**src/rtl/reg_bus.sv**
```systemverilog
// reg_bus: register file and shared data bus; define REG_BUS_R5_EN to add register R5
module reg_bus (
    input  logic        clk,
    input  logic        rst,
    input  logic [3:0]  read_en,
    input  logic [15:0] write_en,
    input  logic [15:0] inc_en,
    input  logic [15:0] clr_en,
    input  logic [15:0] alu_result,
    input  logic [15:0] im_rdata,
    input  logic [15:0] dm_rdata,
    output logic [15:0] bus,
    output logic [15:0] im_addr,
    output logic [15:0] dm_addr,
    output logic [15:0] dm_wdata,
    output logic        dm_we,
    output logic [15:0] alu_a,
    output logic [15:0] alu_b,
    output logic [4:0]  instruction,
    output logic [15:0] z
);
    logic [15:0] pc, ar, ir, ac, r, r1, r2, r3, r4, ac_next;
    logic        zf;
`ifdef REG_BUS_R5_EN
    logic [15:0] r5;
    logic        unused_bits;
    assign unused_bits = ^{write_en[15:13], write_en[0], inc_en[15:11], inc_en[0],
                           clr_en[15:11], clr_en[0]};
`else
    logic        unused_bits;
    assign unused_bits = ^{write_en[15:13], write_en[6], write_en[0], inc_en[15:11],
                           inc_en[6], inc_en[0], clr_en[15:11], clr_en[6], clr_en[0]};
`endif

    function automatic logic [15:0] upd(input logic [15:0] q, input logic c, input logic w,
                                        input logic i, input logic [15:0] b);
        return c ? 16'h0000 : w ? b : i ? q + 16'd1 : q;
    endfunction

    // bus source select; unused codes drive zero
    always_comb begin
        case (read_en)
            4'd1:    bus = pc;
            4'd2:    bus = ar;
            4'd4:    bus = ir;
            4'd5:    bus = ac;
            4'd6:    bus = r;
            4'd7:    bus = r1;
            4'd8:    bus = r2;
            4'd9:    bus = r3;
            4'd10:   bus = r4;
`ifdef REG_BUS_R5_EN
            4'd11:   bus = r5;
`endif
            4'd12:   bus = dm_rdata;
            4'd13:   bus = im_rdata;
            4'd14:   bus = ac;
            default: bus = 16'h0000;
        endcase
    end

    // AC next value: clear beats bus load beats ALU load beats increment
    always_comb begin
        ac_next = clr_en[4] ? 16'h0000 : write_en[4] ? bus : write_en[12] ? alu_result :
                  inc_en[4] ? ac + 16'd1 : ac;
    end

    // register updates and zero flag tracking the new AC
    always_ff @(posedge clk or posedge rst) begin
        if (rst) begin
            pc <= '0;
            ar <= '0;
            ir <= '0;
            ac <= '0;
            r  <= '0;
            r1 <= '0;
            r2 <= '0;
            r3 <= '0;
            r4 <= '0;
`ifdef REG_BUS_R5_EN
            r5 <= '0;
`endif
            zf <= 1'b1;
        end else begin
            pc <= upd(pc, clr_en[1],  write_en[1],  inc_en[1],  bus);
            ar <= upd(ar, clr_en[2],  write_en[2],  inc_en[2],  bus);
            ir <= upd(ir, clr_en[3],  write_en[3],  inc_en[3],  bus);
            ac <= ac_next;
            r  <= upd(r,  clr_en[5],  write_en[5],  inc_en[5],  bus);
            r4 <= upd(r4, clr_en[7],  write_en[7],  inc_en[7],  bus);
            r3 <= upd(r3, clr_en[8],  write_en[8],  inc_en[8],  bus);
            r2 <= upd(r2, clr_en[9],  write_en[9],  inc_en[9],  bus);
            r1 <= upd(r1, clr_en[10], write_en[10], inc_en[10], bus);
`ifdef REG_BUS_R5_EN
            r5 <= upd(r5, clr_en[6],  write_en[6],  inc_en[6],  bus);
`endif
            zf <= (ac_next == 16'h0000);
        end
    end

    assign im_addr     = pc;
    assign dm_addr     = ar;
    assign dm_wdata    = bus;
    assign dm_we       = write_en[11];
    assign alu_a       = ac;
    assign alu_b       = r;
    assign instruction = ir[4:0];
    assign z           = {15'h0000, zf};
endmodule

```
**config.mk**
```make
export PLATFORM = ihp-sg13g2
export DESIGN_NAME = reg_bus
export DESIGN_NICKNAME = d
export VERILOG_FILES = /design/src/rtl/reg_bus.sv
export SDC_FILE = /design/constraint.sdc
export NUM_CORES = 1
export LEC_CHECK = 0
export BUFFER_PORTS_ARGS = -buffer_cell sg13g2_buf_2
export CORE_MARGIN = 17
export CORE_UTILIZATION = 25
export DETAILED_ROUTE_END_ITERATION = 6
export GPL_TIMING_DRIVEN = 1
export PLACE_DENSITY = 0.41
export SYNTH_ARGS = -nofsm -noshare
export SYNTH_HDL_FRONTEND = slang
export SYNTH_SLANG_ARGS = --single-unit
```
**constraint.sdc**
```tcl
create_clock -name clk -period 3.8 [get_ports clk]
set_input_delay 0.76 -clock clk [delete_from_list [all_inputs] [get_ports clk]]
set_output_delay 0.76 -clock clk [all_outputs]
set_load 0.02 [all_outputs]
```
==> impl_metrics.tcl, run 1 <==
set metrics [dict create \
    num_rows 72 \
    finalMaxSlewViolations 0 \
    taps 0 \
    grt_pass1_wl_um 93900 \
    synth.distinct_cells 36 \
    dp_cells 1565 \
    status "finished, violations left" \
    crit_path_end "dm_wdata[12]" \
    combPwrFrac 0.116 \
    fin_crit_sh 0.855 \
    cts.sinks 145 \
    grt_start_max_net_pins 17 \
    rsz0062_at_grt "no" \
    wl_metal2_um 32500 \
    via_per_inst 6.40 \
    yosys_warnings 1 \
    ctsHoldBuffers 0 \
    fmax_ghz 0.308 \
    p_seq_frac 0.483 \
    cts_tree "done" \
    arrival_ns 2.49 \
    drt-total-wl_um 67300 \
    vias 10418 \
    setup_viol 0 \
    cts_inserted_buffers 49 \
    hp-class "reg -> reg" \
    ys_ff_latch 145 \
    synth_ff_type "dfrbpq_1" \
    dr.pass1.iters 4 \
    antenna_found_initial 0 \
    slew_headroom 0.793 \
    nets 1718 \
    clkLatencyLatePin_ns 0.38 \
    dp_hpwl_um 55100 \
    first_iter_violations 673 \
    cellLeakagePower_uw 3.39 \
    post-cts-setup-buffer-count 0 \
    wl_metal4_um 2310 \
    synth_area_um2 19200 \
    root_buffer "buf_8" \
    core_um2 75400 \
    n_antenna_cell 0 \
    p_switching_uw 1020 \
    power_per_cell_area_nw_per_um2 209 \
    hold_viol_final 0 \
    worstSetupPathType "in -> out" \
    crit_path_start "read_en[3]" \
    cts_max_level 5 \
    wl_metal3_um 32400 \
    synth_compound_area_frac 0.122 \
    finClkSkew_ns 0.0113 \
    drcViolationCount 0 \
    period_needed_ns 3.25 \
    crit_path_max_fanout 8 \
    drv_fanout 1 \
    worstSetupStartpointType "input port" \
    yosys.area_share.simple 0.274 \
    grt-ovfl-total 0 \
    worstReg2RegStart "dm_addr[12]" \
    die_area_um2 96900 \
    clockBufferDepth 3 \
    start_util 0.255 \
    instances_no_fill 1629 \
    drive_gt1_frac 0.153 \
    vdd_drop_max_v 0.0133 \
    track_usage 0.0896 \
    grt_pass1_vias 10422 \
    syn_avg_cell_area_um2 13.8 \
    reg2reg_depth 8 \
    synth_mux_area_frac 0.0351 \
    regToRegEndpoint "zf" \
    synth_comb_area_leader "simple AND/OR/NAND/NOR gates" \
    p_int_uw 3610 \
    die_h_um 311 \
    post_drt_wl_per_cell_um 41.3 \
    violations "fanout limit" \
    clk_pin_slew_ns 0.03 \
    crit_required_ns 3.04 \
    num_io_pins 220 \
    postRouteAntennaNets 0 \
    syn_inst 1393 \
    holdPathStages 2 \
    swShare 0.220 \
    fin_tns_setup_ns 0 \
    tightest_slew_ns 0.520 \
    reg2reg_slack_ns 1.81 \
    syn_to_final_growth_pct 14.8 \
    synth-xor-area-share 0.104 \
    cts_resized 0 \
    p_clk_frac 0.401 \
    fill_cells 5292 \
    ys_seq_area_frac 0.369 \
    end_kind "output port" \
    gp_congestion 0.502 \
    cap_violations 0 \
    die_width_um 311 \
    portBuffers 183 \
]
## power groups by stage
stage                     sequential (uW)  combinational (uW)  clock, uW
after CTS                            2240                 544       1880
after floorplan                      2250                 318          0
final                                2240                 537       1850
after global routing                 2250                 594       1960
after detailed placement             2250                 542          0
after global placement               2250                 544          0
## state kept, by name, indices dropped and copies added (netlist names), 16 cells and up
signal	count
r2	16
im_addr	16
alu_a	16
dm_addr	16
r1	16
r3	16
ir	16
r4	16
alu_b	16
## synthesized netlist by cell type, types with 3 or more instances
library cell / instances / area [um^2]
a21o_1: 10 / 127
nor4_2: 3 / 65.3
and4_1: 14 / 203
xnor2_1: 78 / 1130
inv_1: 49 / 267
nand3_1: 65 / 590
nor2_1: 264 / 1920
buf_2: 29 / 263
buf_4: 11 / 160
and3_1: 14 / 178
nor2b_1: 17 / 154
or4_1: 8 / 116
buf_8: 12 / 283
nand2b_1: 12 / 109
o21ai_1: 53 / 481
a21oi_1: 140 / 1270
or2_1: 13 / 118
nor4_1: 6 / 65.3
or3_1: 4 / 50.8
xor2_1: 60 / 871
buf_1: 114 / 827
a22oi_1: 28 / 304
nor3_1: 16 / 145
a221oi_1: 12 / 174
nand4_1: 33 / 359
dfrbpq_1: 145 / 7100
mux2_1: 33 / 599
nand2_1: 103 / 748
nand3b_1: 17 / 216
and2_1: 22 / 200
## cells in the final DEF, fill, tap and decap left out, types with 53 or more instances in the layout
master	Yosys	layout
buf_2	29	193
nand3_1	65	65
o21ai_1	53	53
a21oi_1	140	140
xnor2_1	78	78
buf_1	114	131
inv_1	49	64
dfrbpq_1	145	145
xor2_1	60	60
nor2_1	264	264
nand2_1	103	103
## logic make-up (layout without fill, tap and decap cells)
logic type	count (synthesis)	in the layout
compound gates	243	243
xor+xnor	138	138
buf+inv	217	439
flops	145	145
mux	35	35
other cells	1	15
simple gates	614	614
## worst max-delay path, cell delays in order
cell	delay [ns]
buf_2	0.13
buf_2	0.14
buf_1	0.22
mux2_1	0.25
a22oi_1	0.16
and4_1	0.40
inv_2	0.27
buf_2	0.16
## layer usage
metal	track usage	vias to the layer above	part of all wire
Metal1	-	5174	-
Metal2	0.205	4965	0.48
Metal4	0.00196	6	0.034
Metal5	0	-	0.0010
Metal3	0.156	273	0.48
## through the flow
stage / utilization / power, uW / worst slack (ns) / instance area [um^2] / hold slack (ns)
after floorplan: - / 2560 / 0.359 / 19300 / 0.291
after global placement: 0.272 / 2800 / 0.554 / 20500 / 0.341
after detailed placement: 0.272 / 2800 / 0.573 / 20500 / 0.340
after CTS: 0.293 / 4660 / 0.573 / 22100 / 0.349
after global routing: 0.293 / 4800 / 0.450 / 22100 / 0.379
final: 0.293 / 4630 / 0.553 / 22100 / 0.336
## how the worst min path moves through the flow
| stage | from | to | slack (ns) |
|---|---|---|---|
| 6_report | r2[14] | r2[14] | 0.34 |
| 5_1_grt | r2[14] | r2[14] | 0.38 |
| 4_1_cts | r2[14] | r2[14] | 0.35 |
| 3_5_place_dp | r2[14] | r2[14] | 0.34 |
| 3_3_place_gp | r2[14] | r2[14] | 0.34 |
| 2_1_floorplan | r2[14] | r2[14] | 0.29 |
## cell type report
cell class	count	area [um^2]	area share
multi-input cells	1030	10300	0.467
flip-flops and latches	145	7100	0.322
clock inverters	15	81.6	0.00370
repair buffers	324	2700	0.122
tie cells	15	109	0.00493
inverters	51	281	0.0127
clock buffers	49	1500	0.0681
Note: power is estimated with default switching activity, not from simulation.
==> run 2, diff against run 1 <==
--- a/config.mk
+++ b/config.mk
@@ -5,6 +5,7 @@
 export SDC_FILE = /design/constraint.sdc
 export NUM_CORES = 1
 export LEC_CHECK = 0
+export ABC_AREA = 1
 export BUFFER_PORTS_ARGS = -buffer_cell sg13g2_buf_2
 export CORE_MARGIN = 17
 export CORE_UTILIZATION = 25
==> constraint.sdc (replaced) <==
create_clock -name clk -period 3.6 [get_ports clk]
set_input_delay 0.72 -clock clk [delete_from_list [all_inputs] [get_ports clk]]
set_output_delay 0.72 -clock clk [all_outputs]
set_load 0.02 [all_outputs]
==> run 2 against run 1 <==
Effect of this change:
- the run still ends with fanout limit unresolved
- hold slack got worse by 0.0016 ns
- final cell count increased by 7.4%
- core utilization increased by 0.72 points
- clock power increased by 7%
- global-route usage increased by 0.35 points
- sequential cell count unchanged
- wire length increased by 0.37%
- synthesized cell count increased by 5.5%
- critical path type unchanged
- largest power group unchanged
==> impl_metrics.tcl, run 2 <==
set metrics [dict create \
    num_rows 71 \
    netlist.area_leader.share 0.388 \
    setup_viol 0 \
    status "finished, violations left" \
    root_buffer "buf_8" \
    slew_headroom 0.585 \
    die_h_um 305 \
    reg2reg_depth 9 \
    first_iter_violations 771 \
    track_usage 0.0931 \
    drt-total-wl_um 67500 \
    violations "fanout limit" \
    fin_tns_setup_ns 0 \
    dr.pass1.iters 5 \
    portBuffers 183 \
    cp_slowest_stage_delay_ns 0.74 \
    cts_tree "done" \
    place_worst_setup_slack_ns 0.275 \
    fin_ws_ns 0.256 \
    fin_crit_sh 0.929 \
    end_kind "output port" \
    cp_cell_sequence "buf_2 -> inv_1 -> nor2_1 -> nand2_1 -> buf_1 -> inv_1 -> a221oi_1 -> nand4_1 -> buf_2" \
    critPathTopFamily "simple AND/OR/NAND/NOR gates" \
    n_antenna_cell 0 \
    drcViolationCount 0 \
    instances_no_fill 1749 \
    mostFrequentLayoutCell "inv_1" \
    die_area_um2 92800 \
    clkLatencyLatePin_ns 0.38 \
    syn_avg_cell_area_um2 12.5 \
    num_io_pins 220 \
    hp-class "reg -> reg" \
    min_from "r2[15]" \
    synthTopCellsByArea "dfrbpq_1 39%, a22oi_1 8.9%, nand2_1 8.1%" \
    grt_start_max_net_pins 17 \
    fmax_ghz 0.299 \
    clk_pin_slew_ns 0.03 \
    grt_pass1_vias 11175 \
    ys_seq_area_frac 0.388 \
    power_per_cell_area_nw_per_um2 233 \
    postRouteAntennaNets 0 \
    grt_pass1_wl_um 93900 \
    worstSetupStartpointType "input port" \
    nets 1838 \
    yosys_warnings 1 \
    hold_viol_final 0 \
    cts_resized 0 \
    syn_inst 1470 \
    worstSetupPathType "in -> out" \
    die_width_um 305 \
    ys_ff_latch 145 \
    cp_slowest_cell "nand4_1" \
    cap_violations 0 \
    holdPathStages 2 \
    grt-ovfl-total 0 \
    dp_cells 1685 \
    period_needed_ns 3.34 \
    mostFrequentLayoutCells "222 x inv_1, 204 x nand2_1, 190 x buf_2, 156 x a21oi_1, 150 x a22oi_1" \
    core_um2 72500 \
    synth_most_common_cell "inv_1" \
    post_drt_wl_per_cell_um 38.6 \
    synth_ff_type "dfrbpq_1" \
    synth_area_um2 18300 \
    cts.sinks 145 \
    arrival_ns 2.62 \
    taps 0 \
    cellLeakagePower_uw 3.23 \
    tightest_slew_ns 1.04 \
    ctsHoldBuffers 0 \
    reg2reg_slack_ns 1.50 \
    clockBufferDepth 3 \
    yosys.area.top_type "dfrbpq_1" \
    crit_required_ns 2.88 \
    netlist_top_cells_count "207 x inv_1, 204 x nand2_1, 156 x a21oi_1" \
    path_buf_inv 5 \
    finClkSkew_ns 0.00753 \
    synth.distinct_cells 30 \
    rsz0062_at_grt "no" \
    post-cts-setup-buffer-count 0 \
    cts_inserted_buffers 49 \
    crit_path_max_fanout 8 \
    regToRegEndpoint "zf" \
    drv_fanout 1 \
    syn_to_final_growth_pct 18.9 \
    antenna_found_initial 0 \
    dp_hpwl_um 55000 \
    hold_path_end "r2[15]" \
    finalMaxSlewViolations 0 \
    via_per_inst 6.48 \
    vdd_drop_max_v 0.00410 \
    cts_max_level 5 \
    worstReg2RegStart "r3[14]" \
    drive_gt1_frac 0.198 \
    vias 11327 \
    start_util 0.253 \
    crit_cells 9 \
    gp_congestion 0.539 \
]
run 2: where the power goes:
part           switching (uW)  internal (uW)
logic                     459            199
registers                92.0           2340
clock network             643           1330
run 2: logic make-up after synthesis:
kind of cell	synth area share
other	0.000396
buffers and inverters	0.113
xor gates and xnor gates	0.00714
DFF	0.388
and+or+nand+nor	0.268
AOI/OAI and AO/OA	0.224
run 2: worst min-delay path, delay by kind of cell, from the launching register on:
kind | cells | cell delay [ns]
buffers and inverters | 1 | 0.04
DFF | 1 | 0.20
AOI/OAI and AO/OA | 1 | 0.06
run 2: area by class of cell:
class,count,area (um^2)
multi-input combinational,991,9130
inverter,211,1160
clock inverter,15,81.6
sequential,145,7100
timing repair buffer,323,2690
fill,5123,50800
clock buffer,49,1500
tie,15,109
run 2: worst max-delay path by stage:
stage / endpoint / slack [ns] / from
global route: bus[12] / 0.05 / read_en[0]
global placement: bus[14] / 0.26 / read_en[2]
detailed placement: bus[12] / 0.28 / read_en[0]
CTS: bus[12] / 0.27 / read_en[0]
floorplan: alu_a[0] / 0.20 / rst
finish: dm_wdata[12] / 0.26 / read_en[0]
run 2: layer usage:
metal | track usage | wire length, um
Metal4 | 0.00146 | 2210
Metal2 | 0.224 | 34400
Metal5 | 0.000624 | 94
Metal3 | 0.153 | 30800
run 2: per-stage QoR:
step           total power (uW)  utilization  hold slack (ns)  instance area [um^2]
2_1_floorplan              2790            -            0.296                 18400
3_3_place_gp               3110        0.278            0.320                 20200
3_5_place_dp               3120        0.278            0.320                 20200
4_1_cts                    5080        0.300            0.329                 21800
5_1_grt                    5240        0.300            0.352                 21800
6_report                   5070        0.300            0.335                 21800
==> run 3, diff against run 2 <==
--- a/config.mk
+++ b/config.mk
@@ -5,10 +5,10 @@
 export SDC_FILE = /design/constraint.sdc
 export NUM_CORES = 1
 export LEC_CHECK = 0
-export ABC_AREA = 1
 export BUFFER_PORTS_ARGS = -buffer_cell sg13g2_buf_2
 export CORE_MARGIN = 17
 export CORE_UTILIZATION = 25
+export CTS_BUF_LIST = sg13g2_buf_16
 export DETAILED_ROUTE_END_ITERATION = 6
 export GPL_TIMING_DRIVEN = 1
 export PLACE_DENSITY = 0.41
==> run 3 against run 2 <==
Effect of this change:
- the run still ends with fanout limit unresolved
- via count decreased by 7.1%
- cell area increased by 4.9%
- core utilization is 0.28 points higher
- sequential cell count is the same
- non-clock buffer count increased by 6
==> impl_metrics.tcl, run 3 (synthesized netlist as in run 1, its figures left out) <==
set metrics [dict create \
    status "finished, violations left" \
    violations "fanout limit" \
    die_width_um 311 \
    min_from "r2[14]" \
    clkLatencyLatePin_ns 0.29 \
    hold_viol_final 0 \
    grt_pass1_vias 10588 \
    worstReg2RegStart "r3[2]" \
    drive_gt1_frac 0.152 \
    crit_path_max_fanout 7 \
    postRouteAntennaNets 0 \
    reg2reg_depth 8 \
    worstSetupStartpointType "input port" \
    finalMaxSlewViolations 0 \
    arrival_ns 2.51 \
    dp_hpwl_um 55300 \
    period_needed_ns 3.23 \
    combPwrFrac 0.100 \
    reg2reg_slack_ns 1.61 \
    crit_path_frequent_cell "buf_1" \
    cts_resized 0 \
    instances_no_fill 1634 \
    post_drt_wl_per_cell_um 41.5 \
    vias 10524 \
    fin_crit_sh 0.897 \
    antenna_found_initial 0 \
    p_int_uw 4460 \
    gr-usage-metal2 0.207 \
    drt-total-wl_um 67800 \
    swShare 0.211 \
    num_rows 72 \
    track_usage 0.0899 \
    tightest_slew_ns 0.469 \
    hp-class "reg -> reg" \
    die_area_um2 96900 \
    crit_required_ns 2.88 \
    clk_pin_slew_ns 0.02 \
    power_per_cell_area_nw_per_um2 248 \
    grt_use_metal3 0.154 \
    drcViolationCount 0 \
    dp_cells 1570 \
    cp_slowest_stage_delay_ns 0.36 \
    via_per_inst 6.44 \
    cp_slowest_cell "and4_1" \
    end_kind "output port" \
    die_h_um 311 \
    cts.sinks 145 \
    first_iter_violations 629 \
    n_antenna_cell 0 \
    wl_metal3_um 32400 \
    grtUsagemetal4 0.00401 \
    p_switching_uw 1190 \
    grt_pass1_wl_um 94200 \
    post-cts-setup-buffer-count 0 \
    drv_fanout 1 \
    mostFrequentLayoutCells "264 x nor2_1, 191 x buf_2, 145 x dfrbpq_1, 140 x a21oi_1, 138 x buf_1" \
    cellLeakagePower_uw 3.38 \
    p_clk_frac 0.482 \
    cap_violations 0 \
    grt-ovfl-total 0 \
    taps 0 \
    regToRegEndpoint "zf" \
    wl_metal4_um 2700 \
    clockBufferDepth 3 \
    nets 1723 \
    portBuffers 183 \
    ctsHoldBuffers 0 \
    fill_cells 5138 \
    num_io_pins 220 \
    root_buffer "buf_16" \
    cts_tree "done" \
    wl_metal2_um 32700 \
    top_usage_layer "Metal2" \
    mostFrequentLayoutCell "nor2_1" \
    syn_to_final_growth_pct 18.8 \
    start_util 0.255 \
    fmax_ghz 0.310 \
    finClkSkew_ns 0.00642 \
    cts_inserted_buffers 49 \
    hold_path_end "r2[14]" \
    vdd_drop_max_v 0.00894 \
    worstSetupPathType "in -> out" \
    rsz0062_at_grt "no" \
    core_um2 75400 \
    setup_viol 0 \
    p_seq_frac 0.417 \
    cts_max_level 5 \
    grt_start_max_net_pins 17 \
    fin_tns_setup_ns 0 \
    dr.pass1.iters 4 \
    holdPathStages 2 \
    slew_headroom 0.813 \
    gp_congestion 0.509 \
    cp_cell_sequence "buf_2 -> buf_1 -> buf_1 -> nor2_1 -> a22oi_1 -> buf_1 -> or2_1 -> and4_1 -> inv_2 -> buf_2" \
]
## run 3: cell count changes in the layout (fill, tap and decap cells not counted), moves of 48 or more
cell	delta
nor2_2	-48
nand2_1	-101
nor2_1	+134
nand2_2	-48
xnor2_1	+75
xor2_1	+54
a22oi_1	-122
inv_1	-158
## run 3: worst max-delay path by stage
stage	end	depth (start not counted)	startpoint	slack [ns]
2_1_floorplan	alu_a[0]	1	rst	0.20
3_3_place_gp	bus[13]	10	read_en[3]	0.32
3_5_place_dp	bus[13]	10	read_en[3]	0.33
4_1_cts	bus[13]	10	read_en[3]	0.31
5_1_grt	bus[13]	10	read_en[3]	0.19
6_report	bus[13]	10	read_en[3]	0.37
## run 3: final cells by class
cell class,instances,area (um^2),share of cell area
Multi-Input combinational cell,1030,10300,0.451
Sequential cell,145,7100,0.311
Timing Repair Buffer,329,2730,0.120
Clock buffer,49,2220,0.0973
Inverter,51,281,0.0123
Tie cell,15,109,0.00477
Clock inverter,15,81.6,0.00357
## run 3: per-stage QoR
| stage | instance area (um^2) | hold WS (ns) | util | total power (uW) | setup slack [ns] |
|---|---|---|---|---|---|
| 3_5_place_dp | 20500 | 0.336 | 0.272 | 2950 | 0.329 |
| 3_3_place_gp | 20500 | 0.338 | 0.272 | 2960 | 0.324 |
| 5_1_grt | 22800 | 0.358 | 0.303 | 5830 | 0.186 |
| 6_report | 22800 | 0.333 | 0.303 | 5660 | 0.371 |
| 2_1_floorplan | 19300 | 0.291 | - | 2710 | 0.199 |
| 4_1_cts | 22800 | 0.343 | 0.303 | 5680 | 0.314 |
## run 3: power groups by stage
stage	Sequential, uW	Clock, uW	Combinational, uW
after floorplan	2370	0	335
after global placement	2380	0	577
after detailed placement	2380	0	574
after CTS	2360	2740	577
after global routing	2370	2830	628
final	2360	2730	568
## run 3: layer usage
layer   vias to the layer above  part of all wire
Metal5                        -           0.00049
Metal4                        6             0.040
Metal3                      273              0.48
Metal2                     5043              0.48
Metal1                     5202                 -
## run 3: critical path, delay by kind of cell
kind | cells | cell delay (ns)
buf+inv | 6 | 1.01
compound gates | 1 | 0.22
simple gates | 3 | 0.57
